### config.mk
export PLATFORM = ihp-sg13g2
export DESIGN_NAME = scumvcontroller_tx_arbiter
export DESIGN_NICKNAME = d
export VERILOG_FILES = /design/src/rtl/scumvcontroller_pkg.sv /design/src/rtl/scumvcontroller_rr_pick.sv /design/src/rtl/scumvcontroller_tx_arbiter.sv
export SDC_FILE = /design/constraint.sdc
export NUM_CORES = 1
export LEC_CHECK = 0
export ABC_AREA = 0
export BUFFER_PORTS_ARGS = -buffer_cell sg13g2_buf_1
export CAP_MARGIN = 20
export CORE_ASPECT_RATIO = 1.75
export CORE_MARGIN = 22
export CORE_UTILIZATION = 40
export CTS_CLUSTER_DIAMETER = 80
export DETAILED_ROUTE_END_ITERATION = 6
export GPL_TIMING_DRIVEN = 0
export PLACE_DENSITY = 0.66
export SLEW_MARGIN = 20
export SYNTH_ARGS = -nofsm -noshare
export SYNTH_HDL_FRONTEND = slang
export SYNTH_HIERARCHICAL = 1
export SYNTH_SLANG_ARGS = --single-unit
### constraint.sdc
create_clock -name clk -period 3.28 [get_ports clk]
set_input_delay 0.328 -clock clk [delete_from_list [all_inputs] [get_ports clk]]
set_output_delay 0.328 -clock clk [all_outputs]
set_load 0.02 [all_outputs]
### src/rtl/scumvcontroller_pkg.sv
// Shared definitions for the scumvcontroller transmit path.
// Holds the arbiter state encoding, requester IDs, packet tag bytes and the
// pad byte, plus a helper mapping a requester ID to its tag.
package scumvcontroller_pkg;

  typedef enum logic [1:0] {
    ST_IDLE = 2'd0,
    ST_TAG  = 2'd1,
    ST_DATA = 2'd2,
    ST_PAD  = 2'd3
  } tx_state_t;

  localparam logic [1:0] ID_ASC  = 2'd0;
  localparam logic [1:0] ID_STL  = 2'd1;
  localparam logic [1:0] ID_DBG  = 2'd2;
  localparam logic [1:0] ID_NONE = 2'd3;

  localparam logic [7:0] TAG_ASC  = 8'h61; // 'a'
  localparam logic [7:0] TAG_STL  = 8'h73; // 's'
  localparam logic [7:0] TAG_DBG  = 8'h64; // 'd'
  localparam logic [7:0] PAD_BYTE = 8'hEE;

  function automatic logic [7:0] tag_for(input logic [1:0] id);
    case (id)
      ID_ASC:  tag_for = TAG_ASC;
      ID_STL:  tag_for = TAG_STL;
      ID_DBG:  tag_for = TAG_DBG;
      default: tag_for = 8'h00;
    endcase
  endfunction

endpackage

### src/rtl/scumvcontroller_rr_pick.sv
// 3-way round-robin pick.
// Ports:
//   req        - request vector, bit n = requester ID n
//   last_grant - ID granted most recently; search starts at (last_grant+1) mod 3
//   any        - at least one request is set
//   pick       - chosen requester ID (ID_NONE when no request)
module scumvcontroller_rr_pick
  import scumvcontroller_pkg::*;
(
  input  logic [2:0] req,
  input  logic [1:0] last_grant,
  output logic       any,
  output logic [1:0] pick
);

  logic [3:0] req_ext;
  logic [1:0] cand0, cand1, cand2;

  always_comb begin
    req_ext = {1'b0, req};
    // An out-of-range last_grant restarts the search at ASC.
    cand0 = (last_grant >= 2'd2) ? 2'd0 : last_grant + 2'd1;
    cand1 = (cand0 == 2'd2) ? 2'd0 : cand0 + 2'd1;
    cand2 = (cand0 == 2'd0) ? 2'd2 : cand0 - 2'd1;
    any   = |req;
    pick  = ID_NONE;
    // Lowest-priority candidate first so the highest-priority one wins.
    if (req_ext[cand2]) pick = cand2;
    if (req_ext[cand1]) pick = cand1;
    if (req_ext[cand0]) pick = cand0;
  end

endmodule

### src/rtl/scumvcontroller_tx_arbiter.sv
// Transmit arbiter: merges ASC, STL and debug response packets into one byte
// stream toward the outgoing UART FIFO. Each packet is a tag byte followed by
// LEN data bytes passed through combinationally. A requester that stalls
// mid-packet for too long has the rest of its packet padded with 0xEE.
// Ports:
//   clk, reset                  - clock, asynchronous active-low reset
//   {asc,stl,dbg}_valid/_data   - requester byte streams
//   {asc,stl,dbg}_ready         - requester byte accepted
//   out_valid/out_data/out_ready- outgoing FIFO byte stream
//   grant_id                    - 0=ASC 1=STL 2=DBG 3=none
//   busy                        - packet in progress
//   timeout_count               - saturating count of padded packets
module scumvcontroller_tx_arbiter
  import scumvcontroller_pkg::*;
#(
  parameter int unsigned ASC_LEN        = 1,
  parameter int unsigned STL_LEN        = 16,
  parameter int unsigned DBG_LEN        = 4,
  parameter int unsigned TIMEOUT_CYCLES = 1000
) (
  input  logic       clk,
  input  logic       reset,
  input  logic       asc_valid,
  input  logic [7:0] asc_data,
  output logic       asc_ready,
  input  logic       stl_valid,
  input  logic [7:0] stl_data,
  output logic       stl_ready,
  input  logic       dbg_valid,
  input  logic [7:0] dbg_data,
  output logic       dbg_ready,
  output logic       out_valid,
  output logic [7:0] out_data,
  input  logic       out_ready,
  output logic [1:0] grant_id,
  output logic       busy,
  output logic [7:0] timeout_count
);

  localparam logic [7:0] ASC_LAST = 8'(ASC_LEN - 1);
  localparam logic [7:0] STL_LAST = 8'(STL_LEN - 1);
  localparam logic [7:0] DBG_LAST = 8'(DBG_LEN - 1);

  localparam int unsigned     SW          = $clog2(TIMEOUT_CYCLES + 1);
  localparam logic [SW-1:0]   STALL_LIMIT = SW'(TIMEOUT_CYCLES - 1);

  tx_state_t     state_q, state_d;
  logic [1:0]    grant_q, grant_d;
  logic [1:0]    last_q,  last_d;
  logic [7:0]    cnt_q,   cnt_d;
  logic [SW-1:0] stall_q, stall_d;
  logic [7:0]    tmo_q,   tmo_d;

  logic       rr_any;
  logic [1:0] rr_pick;
  logic       g_valid;
  logic [7:0] g_data;
  logic [7:0] last_idx;

  scumvcontroller_rr_pick u_rr_pick (
    .req        ({dbg_valid, stl_valid, asc_valid}),
    .last_grant (last_q),
    .any        (rr_any),
    .pick       (rr_pick)
  );

  // Granted requester's stream and index of its final byte.
  always_comb begin
    g_valid  = 1'b0;
    g_data   = '0;
    last_idx = ASC_LAST;
    case (grant_q)
      ID_ASC: begin g_valid = asc_valid; g_data = asc_data; last_idx = ASC_LAST; end
      ID_STL: begin g_valid = stl_valid; g_data = stl_data; last_idx = STL_LAST; end
      ID_DBG: begin g_valid = dbg_valid; g_data = dbg_data; last_idx = DBG_LAST; end
      default: ;
    endcase
  end

  always_ff @(posedge clk or negedge reset) begin
    if (!reset) begin
      state_q <= ST_IDLE;
      grant_q <= ID_NONE;
      last_q  <= ID_DBG;
      cnt_q   <= '0;
      stall_q <= '0;
      tmo_q   <= '0;
    end else begin
      state_q <= state_d;
      grant_q <= grant_d;
      last_q  <= last_d;
      cnt_q   <= cnt_d;
      stall_q <= stall_d;
      tmo_q   <= tmo_d;
    end
  end

  always_comb begin
    state_d   = state_q;
    grant_d   = grant_q;
    last_d    = last_q;
    cnt_d     = cnt_q;
    stall_d   = stall_q;
    tmo_d     = tmo_q;
    out_valid = 1'b0;
    out_data  = '0;
    asc_ready = 1'b0;
    stl_ready = 1'b0;
    dbg_ready = 1'b0;

    case (state_q)
      ST_IDLE: begin
        if (rr_any) begin
          grant_d = rr_pick;
          last_d  = rr_pick;
          cnt_d   = '0;
          state_d = ST_TAG;
        end
      end

      ST_TAG: begin
        out_valid = 1'b1;
        out_data  = tag_for(grant_q);
        if (out_ready) begin
          stall_d = '0;
          state_d = ST_DATA;
        end
      end

      ST_DATA: begin
        out_valid = g_valid;
        out_data  = g_data;
        case (grant_q)
          ID_ASC:  asc_ready = out_ready;
          ID_STL:  stl_ready = out_ready;
          ID_DBG:  dbg_ready = out_ready;
          default: ;
        endcase
        if (g_valid && out_ready) begin
          cnt_d   = cnt_q + 8'd1;
          stall_d = '0;
          if (cnt_q == last_idx) begin
            grant_d = ID_NONE;
            state_d = ST_IDLE;
          end
        end else if (!g_valid) begin
          // Backpressure with valid data held is not a stall; only an
          // absent requester byte counts toward the timeout.
          if (stall_q == STALL_LIMIT) begin
            state_d = ST_PAD;
            tmo_d   = (tmo_q == 8'hFF) ? tmo_q : tmo_q + 8'd1;
          end else begin
            stall_d = stall_q + 1'b1;
          end
        end
      end

      ST_PAD: begin
        out_valid = 1'b1;
        out_data  = PAD_BYTE;
        if (out_ready) begin
          cnt_d = cnt_q + 8'd1;
          if (cnt_q == last_idx) begin
            grant_d = ID_NONE;
            state_d = ST_IDLE;
          end
        end
      end

      default: state_d = ST_IDLE;
    endcase
  end

  assign grant_id      = grant_q;
  assign busy          = (state_q != ST_IDLE);
  assign timeout_count = tmo_q;

endmodule

---- After elaboration in Yosys (flattened, before gate mapping) ----
Cells that the tools add are included.
word-level totals
  register bits ........................... 32
  input bits .............................. 30
  output and inout bits ................... 23
  word-level logic and storage cells ...... 95
operators by class
  bitwise operators ....................... 3
  magnitude comparators ................... 4
  add/sub/neg operators ................... 6
  equality and inequality tests ........... 16
  reduce and logical (&&, ||, !) cells .... 14
  mux-type cells .......................... 46
operators with widths
  operator               number
  $pmux 8 s3             3
  $mux 10                4
  $mux 2                 17
  $mux 8                 3
  $pmux 7 s3             1
  $pmux 10 s2            1
  $add 8x1->8 const B    2
  $add 10x1->10 const B  1
  $eq 10x10->1 const B   1
  $reduce_and 5->1       2
  $lt 2x3->1 const B     3
  $mux 1                 9
  $ne 3x3->1 const B     3
  $eq 2x2->1 const B     4
  $eq 8x8->1             1
  $eq 8x8->1 const B     1
  $ne 2x2->1 const B     4
  $pmux 2 s4             1
  $pmux 4 s2             1
  $reduce_and 4->1       2
  $bmux 1 s2             3
  $logic_not 2->1        3
  $pmux 2 s3             1
  $add 2x1->2 const B    2
  other kinds (12)       16

---- Logic depth before layout (Yosys ltp) ----
Gate-level depths: netlist of the first run.
  depth in word-level cells ............... 11
  mapped depth ............................ 8
  mapped depth without buffers ............ 7

---- Modules after synthesis ----
The synthesis of the first run kept the hierarchy.
modules (own cells, without submodules)
  module                      seq. area each (um^2)  times used  cells each  area an instance (um^2)
  scumvcontroller_tx_arbiter  1567.6                 1           247         3739.3
  scumvcontroller_rr_pick     0.0                    1           9           87.1

---- Least setup slack after synthesis of the first run ----
OpenSTA, ideal clock, no wires.
  path kind ............................... input -> output
  start point ............................. in dbg_valid
  end point ............................... out out_valid
  slack ................................... 2008 ps
  data required time ...................... 2952 ps
  stages on the path ...................... 5
  path buffers ............................ 1
  arrival ................................. 944 ps
  cells stage by stage .................... mux2_1 > a22oi_1 > buf_2 > nand2b_1 > nand2b_1
between the ends
  word-level cells in the longest chain between the ends .. 2
ends and longest elaborated chain
  what             RTL line                           source
  start, declared  scumvcontroller_tx_arbiter.sv:29   input logic dbg_valid,
  $pmux 1 s3       scumvcontroller_tx_arbiter.sv:72   case (grant_q)
  $pmux 1 s2       scumvcontroller_tx_arbiter.sv:111  case (state_q)
  end, declared    scumvcontroller_tx_arbiter.sv:32   output logic out_valid,
Every way passes these cells.

---- Worst setup path after layout of the first run ----
  start point ............................. reg grant_q[1], in the netlist grant_id[1]
  end point ............................... out out_valid
between the ends
  word-level cells in the longest chain between the ends .. 3
  elaborated cells on any way between the ends .. 5
  those cells by class .................... 2 x eq/ne; 2 x mux; 1 x reduce/logical
ends and longest elaborated chain
  what                                RTL line                           source
  start, declared                     scumvcontroller_tx_arbiter.sv:48   logic [1:0] grant_q, grant_d;
  start signal, assigned              scumvcontroller_tx_arbiter.sv:90   grant_q <= grant_d;
  $eq 2x2->1 (tied with other cells)  scumvcontroller_tx_arbiter.sv:72
  $pmux 1 s3 *                        scumvcontroller_tx_arbiter.sv:72
  $pmux 1 s2 *                        scumvcontroller_tx_arbiter.sv:111
Mark *: on every way between the ends. The rest lies on a longest branch, timed or not.

==> impl_metrics.env, run 1 <==
export IMPL_status="finished clean"
export IMPL_vias=2067
export IMPL_grt_pass1_vias=1985
export IMPL_r2r_end="stall_q[7]$_DFFE_PN0P_"
export IMPL_worst_pin_slew_ps=401
export IMPL_ys_ff_latch=32
export IMPL_cp_top_family="buffers and inverters"
export IMPL_grt_overflow_total=0
export IMPL_hold_ws_ps=293
export IMPL_cp_max_fo=8
export IMPL_synth_seq_area_share=0.410
export IMPL_setup_slack_ps=1260
export IMPL_detail_route_iter0_violations=76
export IMPL_top_usage_layer="Metal2"
export IMPL_clk_pin_slew_ps=40
export IMPL_wl_per_cell_um=26.0
export IMPL_viasPerCell=6.19
export IMPL_cp_required_ps=2950
export IMPL_gp_congestion=0.508
export IMPL_ant_nets=0
export IMPL_setup_tns_ps=0
export IMPL_syn_instance_count=256
export IMPL_crit_top_cell="buf_1"
export IMPL_placed_cell_area_um2=4330
export IMPL_fmax_mhz=495
export IMPL_place_hpwl_mm=6.99
export IMPL_start_kind="flip-flop"
export IMPL_fin_crit_ps=2020
export IMPL_synth_cell_types=28
export IMPL_endpoint_kind="output port"
export IMPL_avgSynthCellArea_um2=14.9
export IMPL_tritoncts="built"
export IMPL_r2r_start="grant_id[1]$_DFFE_PN1P_"
export IMPL_nFillCells=590
export IMPL_post_cts_setup_buffer_count=0
export IMPL_skew_ps=4.81
export IMPL_crit_slowest_cell="nor2b_2"
export IMPL_clock_path_buffers=2
export IMPL_cpPeakStageDelay_ps=270
export IMPL_syn_num_nets=286
export IMPL_drtPass1Iterations=4
export IMPL_synth_area_um2=3830
export IMPL_wirelength_mm=8.69
export IMPL_max_slew_margin=0.840
export IMPL_drv_fanout=0
export IMPL_route_detailed_drc=0
export IMPL_num_antenna_cells=0
export IMPL_grt_pass1_wl_mm=13.4
export IMPL_coreArea_um2=9440
export IMPL_die_y_um=173
export IMPL_worstSetupPathDepth=9
export IMPL_gr_usage_metal2=0.183
export IMPL_htree_levels=3
export IMPL_die_width_um=118
export IMPL_final_cells=334
export IMPL_leakagePower_nw=326
export IMPL_grtUsageTotal=0.0604
export IMPL_antenna_found_initial=0
export IMPL_ys_warn_count=4
export IMPL_drv_slew=0
export IMPL_numClockSinks=32
export IMPL_pre_cts_ws_ps=1510
export IMPL_worstSetupEndpoint="out_valid"
export IMPL_clockRootBuffer="buf_4"
export IMPL_num_io_pins=53
export IMPL_portBuffers=52
export IMPL_core_rowCount=34
export IMPL_hold_class="flip-flop to flip-flop"
export IMPL_grt_start_max_net_pins=9
export IMPL_rrSetupSlack_ps=1570
export IMPL_crit_chain="buf_8 > buf_1 > nor2b_2 > a22oi_1 > buf_2 > buf_1 > nand2b_1 > nand2b_1 > buf_1"
export IMPL_start_util=0.405
export IMPL_finalHoldViolations=0
export IMPL_drive_gt1_frac=0.0389
export IMPL_postLayoutCellArea_um2=4460
export IMPL_use_metal3=0.0725
export IMPL_maxCapViolCount=0
export IMPL_fin_crit_sh=0.616
export IMPL_irDropWorstVdd_mv=3.09
export IMPL_tap_cells=0
export IMPL_cts_buffers=9
export IMPL_setup_viol_count_final=0
export IMPL_p_total_mw=1.50
export IMPL_layout_nets=366
export IMPL_rsz0062_at_grt="false"
export IMPL_post_route_util=0.472
export IMPL_area_growth_pct=16.5
export IMPL_reg2reg_depth=9
export IMPL_cts_hold_buf=0
export IMPL_dieArea_um2=20400
export IMPL_dp_cells=325
export IMPL_cp_arrival_ps=1690
export IMPL_metal4_usage=0
export IMPL_path_buf_inv=5
export IMPL_worstSetupStartpoint="grant_id[1]$_DFFE_PN1P_"
export IMPL_setup_worst_path_class="flip-flop to output port"
export IMPL_cts_repair_resized=0
export IMPL_power_density_nw_per_um2=337
export IMPL_clkLatencyLatePin_ps=230
export IMPL_ys_dominant_reg_cell="dfrbpq_1"
## final cells by class
| type | count | area [µm²] | area share |
|---|---|---|---|
| Multi-Input combinational cell | 195 | 2060 | 0.461 |
| Sequential cell | 32 | 1570 | 0.352 |
| Buffer | 14 | 122 | 0.0273 |
| Timing Repair Buffer | 69 | 501 | 0.112 |
| Clock buffer | 9 | 131 | 0.0293 |
| Inverter | 15 | 81.6 | 0.0183 |
## power by group
group | switching (mW) | internal (mW) | total (mW)
registers | 0.0481 | 0.644 | 0.692
clock network | 0.0903 | 0.100 | 0.191
logic | 0.374 | 0.247 | 0.621
total | 0.512 | 0.990 | 1.50
## kinds of logic after synthesis
| logic type | after synthesis | share of synthesized area |
|---|---|---|
| multiplexers | 13 | 0.0616 |
| AND/OR/NAND/NOR | 116 | 0.277 |
| flip-flops | 32 | 0.410 |
| XOR/XNOR | 20 | 0.0759 |
| AO/OA/AOI/OAI | 46 | 0.122 |
| buffers and inverters | 29 | 0.0531 |
## synthesized netlist by cell type (10+ instances only)
| cell type | count | area share |
|---|---|---|
| inv_1 | 15 | 0.021 |
| nand4_1 | 10 | 0.028 |
| mux2_1 | 13 | 0.062 |
| xor2_1 | 10 | 0.038 |
| nand2_1 | 10 | 0.019 |
| nor3_1 | 11 | 0.026 |
| o21ai_1 | 20 | 0.047 |
| a21oi_1 | 12 | 0.028 |
| xnor2_1 | 10 | 0.038 |
| dfrbpq_1 | 32 | 0.41 |
| nand3_1 | 13 | 0.031 |
| nand2b_1 | 13 | 0.031 |
| buf_1 | 11 | 0.021 |
| nor2_1 | 25 | 0.047 |
| nor2b_1 | 10 | 0.024 |
## worst min path at each step
stage                                   end  depth (start not counted)                         start  slack [ps]
2_1_floorplan         last_q[1]$_DFFE_PN1P_                          1         last_q[1]$_DFFE_PN1P_         290
3_3_place_gp   timeout_count[3]$_DFFE_PN0P_                          1  timeout_count[3]$_DFFE_PN0P_         280
3_5_place_dp   timeout_count[3]$_DFFE_PN0P_                          1  timeout_count[3]$_DFFE_PN0P_         290
4_1_cts        timeout_count[3]$_DFFE_PN0P_                          1  timeout_count[3]$_DFFE_PN0P_         300
5_1_grt        timeout_count[3]$_DFFE_PN0P_                          1  timeout_count[3]$_DFFE_PN0P_         310
6_report       timeout_count[3]$_DFFE_PN0P_                          1  timeout_count[3]$_DFFE_PN0P_         290
## layer usage
layer	part of all wire	vias up	routed length [µm]
Metal1	-	1082	-
Metal2	0.61	904	5290
Metal3	0.35	75	3030
Metal4	0.042	6	362
Metal5	0.00058	-	5
## placed cells by master (no fill, tap or decap), drive strengths merged, types with 11 or more instances in the layout
cell / n
o21ai: 20
dfrbpq: 32
a21oi: 12
mux2: 13
nand3: 13
nor2: 25
nand2b: 13
nor2b: 11
nor3: 11
inv: 15
buf: 92
## state kept, by name (all words and copies together) (netlist names)
signal	count
state_q	2
grant_id	2
last_q	2
stall_q	10
cnt_q	8
timeout_count	8
No activity file was read; power rests on OpenSTA's default activity.
==> inputs of run 2 (changes only) <==
==> constraint.sdc (replaced) <==
create_clock -name clk -period 2 [get_ports clk]
set_input_delay 0.2 -clock clk [delete_from_list [all_inputs] [get_ports clk]]
set_output_delay 0.2 -clock clk [all_outputs]
set_load 0.02 [all_outputs]
==> run 2 against run 1 <==
  * Worst hold slack lost 91 ps
  * Die area unchanged
  * Cell count stayed put
  * Routed wire length about the same
  * Sequential cell count unchanged
  * First-iteration DRC count grew 2.6%
  * Critical path depth stayed put
  * Non-clock buffer count did not move
  * Global-route usage unchanged
  * Final area about the same
  * Register-to-register slack worse by 1200 ps
  * Count of clock-buffer cells in the layout unchanged
  * Critical endpoint unchanged
==> impl_metrics.env, run 2 (synthesis results as in run 1) <==
export IMPL_die_width_um=118
export IMPL_clk_pin_slew_ps=40
export IMPL_drv_slew=0
export IMPL_area_growth_pct=16.5
export IMPL_wl_per_cell_um=26.0
export IMPL_setup_tns_ps=0
export IMPL_status="finished clean"
export IMPL_cp_required_ps=1800
export IMPL_maxCapViolCount=0
export IMPL_rrSetupSlack_ps=370
export IMPL_start_kind="flip-flop"
export IMPL_wl_metal4_um=323
export IMPL_drv_fanout=0
export IMPL_drtPass1Iterations=4
export IMPL_cp_max_fo=8
export IMPL_power_density_nw_per_um2=553
export IMPL_ant_nets=0
export IMPL_max_slew_margin=0.840
export IMPL_vias=2061
export IMPL_setup_slack_ps=193
export IMPL_clkLatencyLatePin_ps=230
export IMPL_clock_path_buffers=2
export IMPL_antenna_found_initial=0
export IMPL_rsz0062_at_grt="false"
export IMPL_fin_crit_sh=0.903
export IMPL_largest_reg_flops=10
export IMPL_irDropWorstVdd_mv=5.06
export IMPL_core_rowCount=34
export IMPL_worst_pin_slew_ps=401
export IMPL_top_register="stall_q"
export IMPL_endpoint_kind="output port"
export IMPL_wirelength_mm=8.70
export IMPL_viasPerCell=6.17
export IMPL_drive_gt1_frac=0.0419
export IMPL_layout_commonest_cell="buf_1"
export IMPL_tap_cells=0
export IMPL_grtUsageTotal=0.0604
export IMPL_grt_overflow_total=0
export IMPL_num_io_pins=53
export IMPL_p_total_mw=2.47
export IMPL_route_detailed_drc=0
export IMPL_skew_ps=4.81
export IMPL_route_metal3_wl_mm=3.03
export IMPL_post_route_util=0.473
export IMPL_gp_congestion=0.508
export IMPL_tritoncts="built"
export IMPL_dieArea_um2=20400
export IMPL_final_cell_mix="buf_1, dfrbpq_1, nor2_1, o21ai_1, inv_1"
export IMPL_clockRootBuffer="buf_4"
export IMPL_portBuffers=52
export IMPL_pre_cts_ws_ps=299
export IMPL_detail_route_iter0_violations=78
export IMPL_cts_hold_buf=0
export IMPL_fin_crit_ps=1810
export IMPL_coreArea_um2=9440
export IMPL_layout_nets=366
export IMPL_drt_metal2_wl_mm=5.33
export IMPL_die_y_um=173
export IMPL_place_hpwl_mm=6.99
export IMPL_finalHoldViolations=0
export IMPL_grt_start_max_net_pins=9
export IMPL_start_util=0.405
export IMPL_hold_class="primary input to flip-flop"
export IMPL_leakagePower_nw=326
export IMPL_num_antenna_cells=0
export IMPL_cts_buffers=9
export IMPL_cp_arrival_ps=1610
export IMPL_hold_ws_ps=202
export IMPL_grt_pass1_vias=1985
export IMPL_setup_worst_path_class="flip-flop to output port"
export IMPL_setup_viol_count_final=0
export IMPL_htree_levels=3
export IMPL_numClockSinks=32
export IMPL_fmax_mhz=554
export IMPL_grt_pass1_wl_mm=13.4
## run 2: cell count changes in the layout (fill, tap and decap cells not counted)
cell / before / now
buf_2: 2 / 3
buf_1: 80 / 79
## run 2: metal layers
layer	up-vias	share of wire	GRT usage
Metal5	-	0.00046	0
Metal4	2	0.037	0
Metal3	70	0.35	0.0725
Metal2	908	0.61	0.183
Metal1	1081	-	-
## run 2: layout make-up
cell class / count / area [µm²]
buffer: 14 / 122
sequential: 32 / 1570
inverter: 15 / 81.6
clock buffer: 9 / 131
multi-input combinational: 195 / 2060
timing repair buffer: 69 / 503
fill: 590 / 4980
## run 2: worst max-delay path, stage by stage (launching register included)
cell and delay (ps):
dfrbpq_1 190, buf_8 80, buf_2 140, nor2b_2 240
a22oi_1 180, buf_2 120, buf_1 140, nand2b_1 110
nand2b_1 40, buf_1 130
## run 2: timing repair
item                       4_1_cts  5_1_grt
setup endpoints to repair        0        1
setup buffers                    0        0
gates resized for setup          0        1
## run 2: worst paths after layout
path	end	depth (start not counted)	start
worst max-delay path	out_valid	9	grant_id[1]$_DFFE_PN1P_
worst min-delay path	state_q[1]$_DFFE_PN0P_	3	out_ready
max in group asynchronous	timeout_count[3]$_DFFE_PN0P_	4	reset
worst min register to register	timeout_count[3]$_DFFE_PN0P_	1	timeout_count[3]$_DFFE_PN0P_
min in group asynchronous	cnt_q[6]$_DFFE_PN0P_	3	reset
worst max register to register	timeout_count[6]$_DFFE_PN0P_	9	grant_id[1]$_DFFE_PN1P_
## run 2: stage by stage
| stage | cells | instance area (µm²) |
|---|---|---|
| floorplan | 256 | 3830 |
| global placement | 308 | 4200 |
| detailed placement | 325 | 4330 |
| CTS | 334 | 4460 |
| global route | 334 | 4460 |
| finish | 334 | 4460 |
## run 2: power by group
group / internal, mW / switching, mW / total, mW
clock: 0.164 / 0.148 / 0.312
combinational: 0.406 / 0.614 / 1.02
sequential: 1.06 / 0.0789 / 1.13
==> inputs of run 3 (changes only) <==
--- a/config.mk
+++ b/config.mk
@@ -7,8 +7,8 @@
 export LEC_CHECK = 0
 export ABC_AREA = 0
 export BUFFER_PORTS_ARGS = -buffer_cell sg13g2_buf_1
-export CAP_MARGIN = 20
-export CORE_ASPECT_RATIO = 1.75
+export CAP_MARGIN = 10
+export CORE_ASPECT_RATIO = 0.6
 export CORE_MARGIN = 22
 export CORE_UTILIZATION = 40
 export CTS_CLUSTER_DIAMETER = 80
==> constraint.sdc (replaced) <==
create_clock -name clk -period 1.7 [get_ports clk]
set_input_delay 0.17 -clock clk [delete_from_list [all_inputs] [get_ports clk]]
set_output_delay 0.17 -clock clk [all_outputs]
set_load 0.02 [all_outputs]
==> run 3 against run 2 <==
  * Cell count increased by 1.2%
  * Die area decreased by 0.28%
  * Sequential power increased by 19%
  * Power increased by 21%
  * Critical path depth unchanged
  * Global-route usage increased by 0.10 points
  * Combinational power increased by 25%
  * Routed wire length increased by 4.2%
  * Count of clock-buffer cells in the layout unchanged
  * Utilization increased by 2.8 points
  * Sequential cell count unchanged
  * Critical endpoint unchanged
==> impl_metrics.env, run 3 (synthesis results as in run 1) <==
export IMPL_grt_start_max_net_pins=9
export IMPL_area_growth_pct=18.1
export IMPL_drv_slew=0
export IMPL_num_antenna_cells=0
export IMPL_layout_commonest_cell="buf_1"
export IMPL_register_area_um2=1570
export IMPL_cp_arrival_ps=1430
export IMPL_wirelength_mm=9.06
export IMPL_layout_nets=370
export IMPL_endpoint_kind="output port"
export IMPL_hold_class="primary input to flip-flop"
export IMPL_finalHoldViolations=0
export IMPL_setup_tns_ps=0
export IMPL_wl_per_cell_um=26.8
export IMPL_worst_pin_slew_ps=417
export IMPL_die_width_um=170
export IMPL_irDropWorstVdd_mv=6.98
export IMPL_rrSetupSlack_ps=130
export IMPL_leakagePower_nw=301
export IMPL_clock_path_buffers=2
export IMPL_setup_viol_count_final=0
export IMPL_num_io_pins=53
export IMPL_route_detailed_drc=0
export IMPL_clockRootBuffer="buf_4"
export IMPL_tritoncts="built"
export IMPL_start_util=0.424
export IMPL_portBuffers=52
export IMPL_gp_congestion=0.567
export IMPL_final_cells=338
export IMPL_vias=2093
export IMPL_ant_nets=0
export IMPL_worstSetupStartpoint="grant_id[1]$_DFFE_PN1P_"
export IMPL_multi_input_area_um2=2060
export IMPL_core_rowCount=19
export IMPL_fmax_mhz=625
export IMPL_largest_reg_flops=10
export IMPL_die_y_um=120
export IMPL_grt_pass1_wl_mm=13.9
export IMPL_fin_crit_sh=0.941
export IMPL_maxCapViolCount=0
export IMPL_power_density_nw_per_um2=660
export IMPL_nFillCells=537
export IMPL_antenna_found_initial=0
export IMPL_cts_buffers=9
export IMPL_start_kind="flip-flop"
export IMPL_cp_max_fo=8
export IMPL_worstSetupEndpoint="out_valid"
export IMPL_grt_pass1_vias=2202
export IMPL_final_cell_mix="buf_1, dfrbpq_1, nor2_1, o21ai_1, inv_1"
export IMPL_detail_route_iter0_violations=133
export IMPL_tap_cells=0
export IMPL_dieArea_um2=20400
export IMPL_status="finished clean"
export IMPL_skew_ps=7.19
export IMPL_rsz0062_at_grt="false"
export IMPL_coreArea_um2=9030
export IMPL_clk_pin_slew_ps=40
export IMPL_r2r_end="timeout_count[5]$_DFFE_PN0P_"
export IMPL_drtPass1Iterations=4
export IMPL_viasPerCell=6.19
export IMPL_setup_worst_path_class="flip-flop to output port"
export IMPL_numClockSinks=32
export IMPL_fin_crit_ps=1600
export IMPL_grt_overflow_total=0
export IMPL_max_slew_margin=0.834
export IMPL_place_hpwl_mm=7.19
export IMPL_cp_required_ps=1530
export IMPL_drv_fanout=0
export IMPL_reg2reg_depth=8
export IMPL_htree_levels=3
export IMPL_top_register="stall_q"
export IMPL_dp_cells=325
export IMPL_drive_gt1_frac=0.0769
export IMPL_r2r_start="grant_id[1]$_DFFE_PN1P_"
export IMPL_clkLatencyLatePin_ps=230
export IMPL_grtUsageTotal=0.0614
## run 3: worst min path at each step
stage / from / to / slack (ps) / cells past startpoint
floorplan: reset / cnt_q[0]$_DFFE_PN0P_ / 270 / 0
global placement: timeout_count[3]$_DFFE_PN0P_ / timeout_count[3]$_DFFE_PN0P_ / 270 / 1
detailed placement: timeout_count[3]$_DFFE_PN0P_ / timeout_count[3]$_DFFE_PN0P_ / 280 / 1
CTS: out_ready / state_q[1]$_DFFE_PN0P_ / 180 / 3
global route: out_ready / state_q[1]$_DFFE_PN0P_ / 170 / 3
finish: out_ready / state_q[1]$_DFFE_PN0P_ / 190 / 3
## run 3: cell type report
class                   count  share of cell area
repair buffers             73               0.122
inverters                  15              0.0181
plain buffers              14              0.0269
flip-flops and latches     32               0.347
clock buffers               9              0.0289
multi-input cells         195               0.457
## run 3: stage by stage
step	hold slack, ps	cell area [µm²]	setup slack (ps)	power (mW)	util
floorplan	267	3830	492	2.16	-
detailed placement	284	4330	30.5	2.54	0.479
global route	172	4520	5.76	3.16	0.500
CTS	180	4470	5.61	2.93	0.495
finish	189	4520	99.9	2.98	0.500
global placement	275	4200	292	2.47	0.465
## run 3: repair_timing
| action | in CTS | in global routing |
|---|---|---|
| hold buffers | 0 | 0 |
| pin swaps | 1 | 0 |
| setup endpoints to repair | 8 | 13 |
| resized for setup | 4 | 10 |
| setup buffers | 1 | 3 |
## run 3: critical path: stages (launching register included)
cell      delay (ps)
dfrbpq_1         190
buf_8             80
buf_4            110
mux2_2           210
a22oi_1          110
buf_2            120
buf_2            120
nand2b_1          90
nand2b_1          70
buf_2            110
## run 3: where the power goes
group / switching (mW) / total [mW] / internal (mW)
clock: 0.177 / 0.371 / 0.193
sequential: 0.0958 / 1.34 / 1.24
combinational: 0.757 / 1.27 / 0.515
## run 3: layer usage
layer	global-route usage	vias up	share of wire	wire [µm]
Metal1	-	1085	-	-
Metal4	0	0	0.021	189
Metal2	0.130	965	0.43	3890
Metal5	0	-	0	0
Metal3	0.117	43	0.55	4980
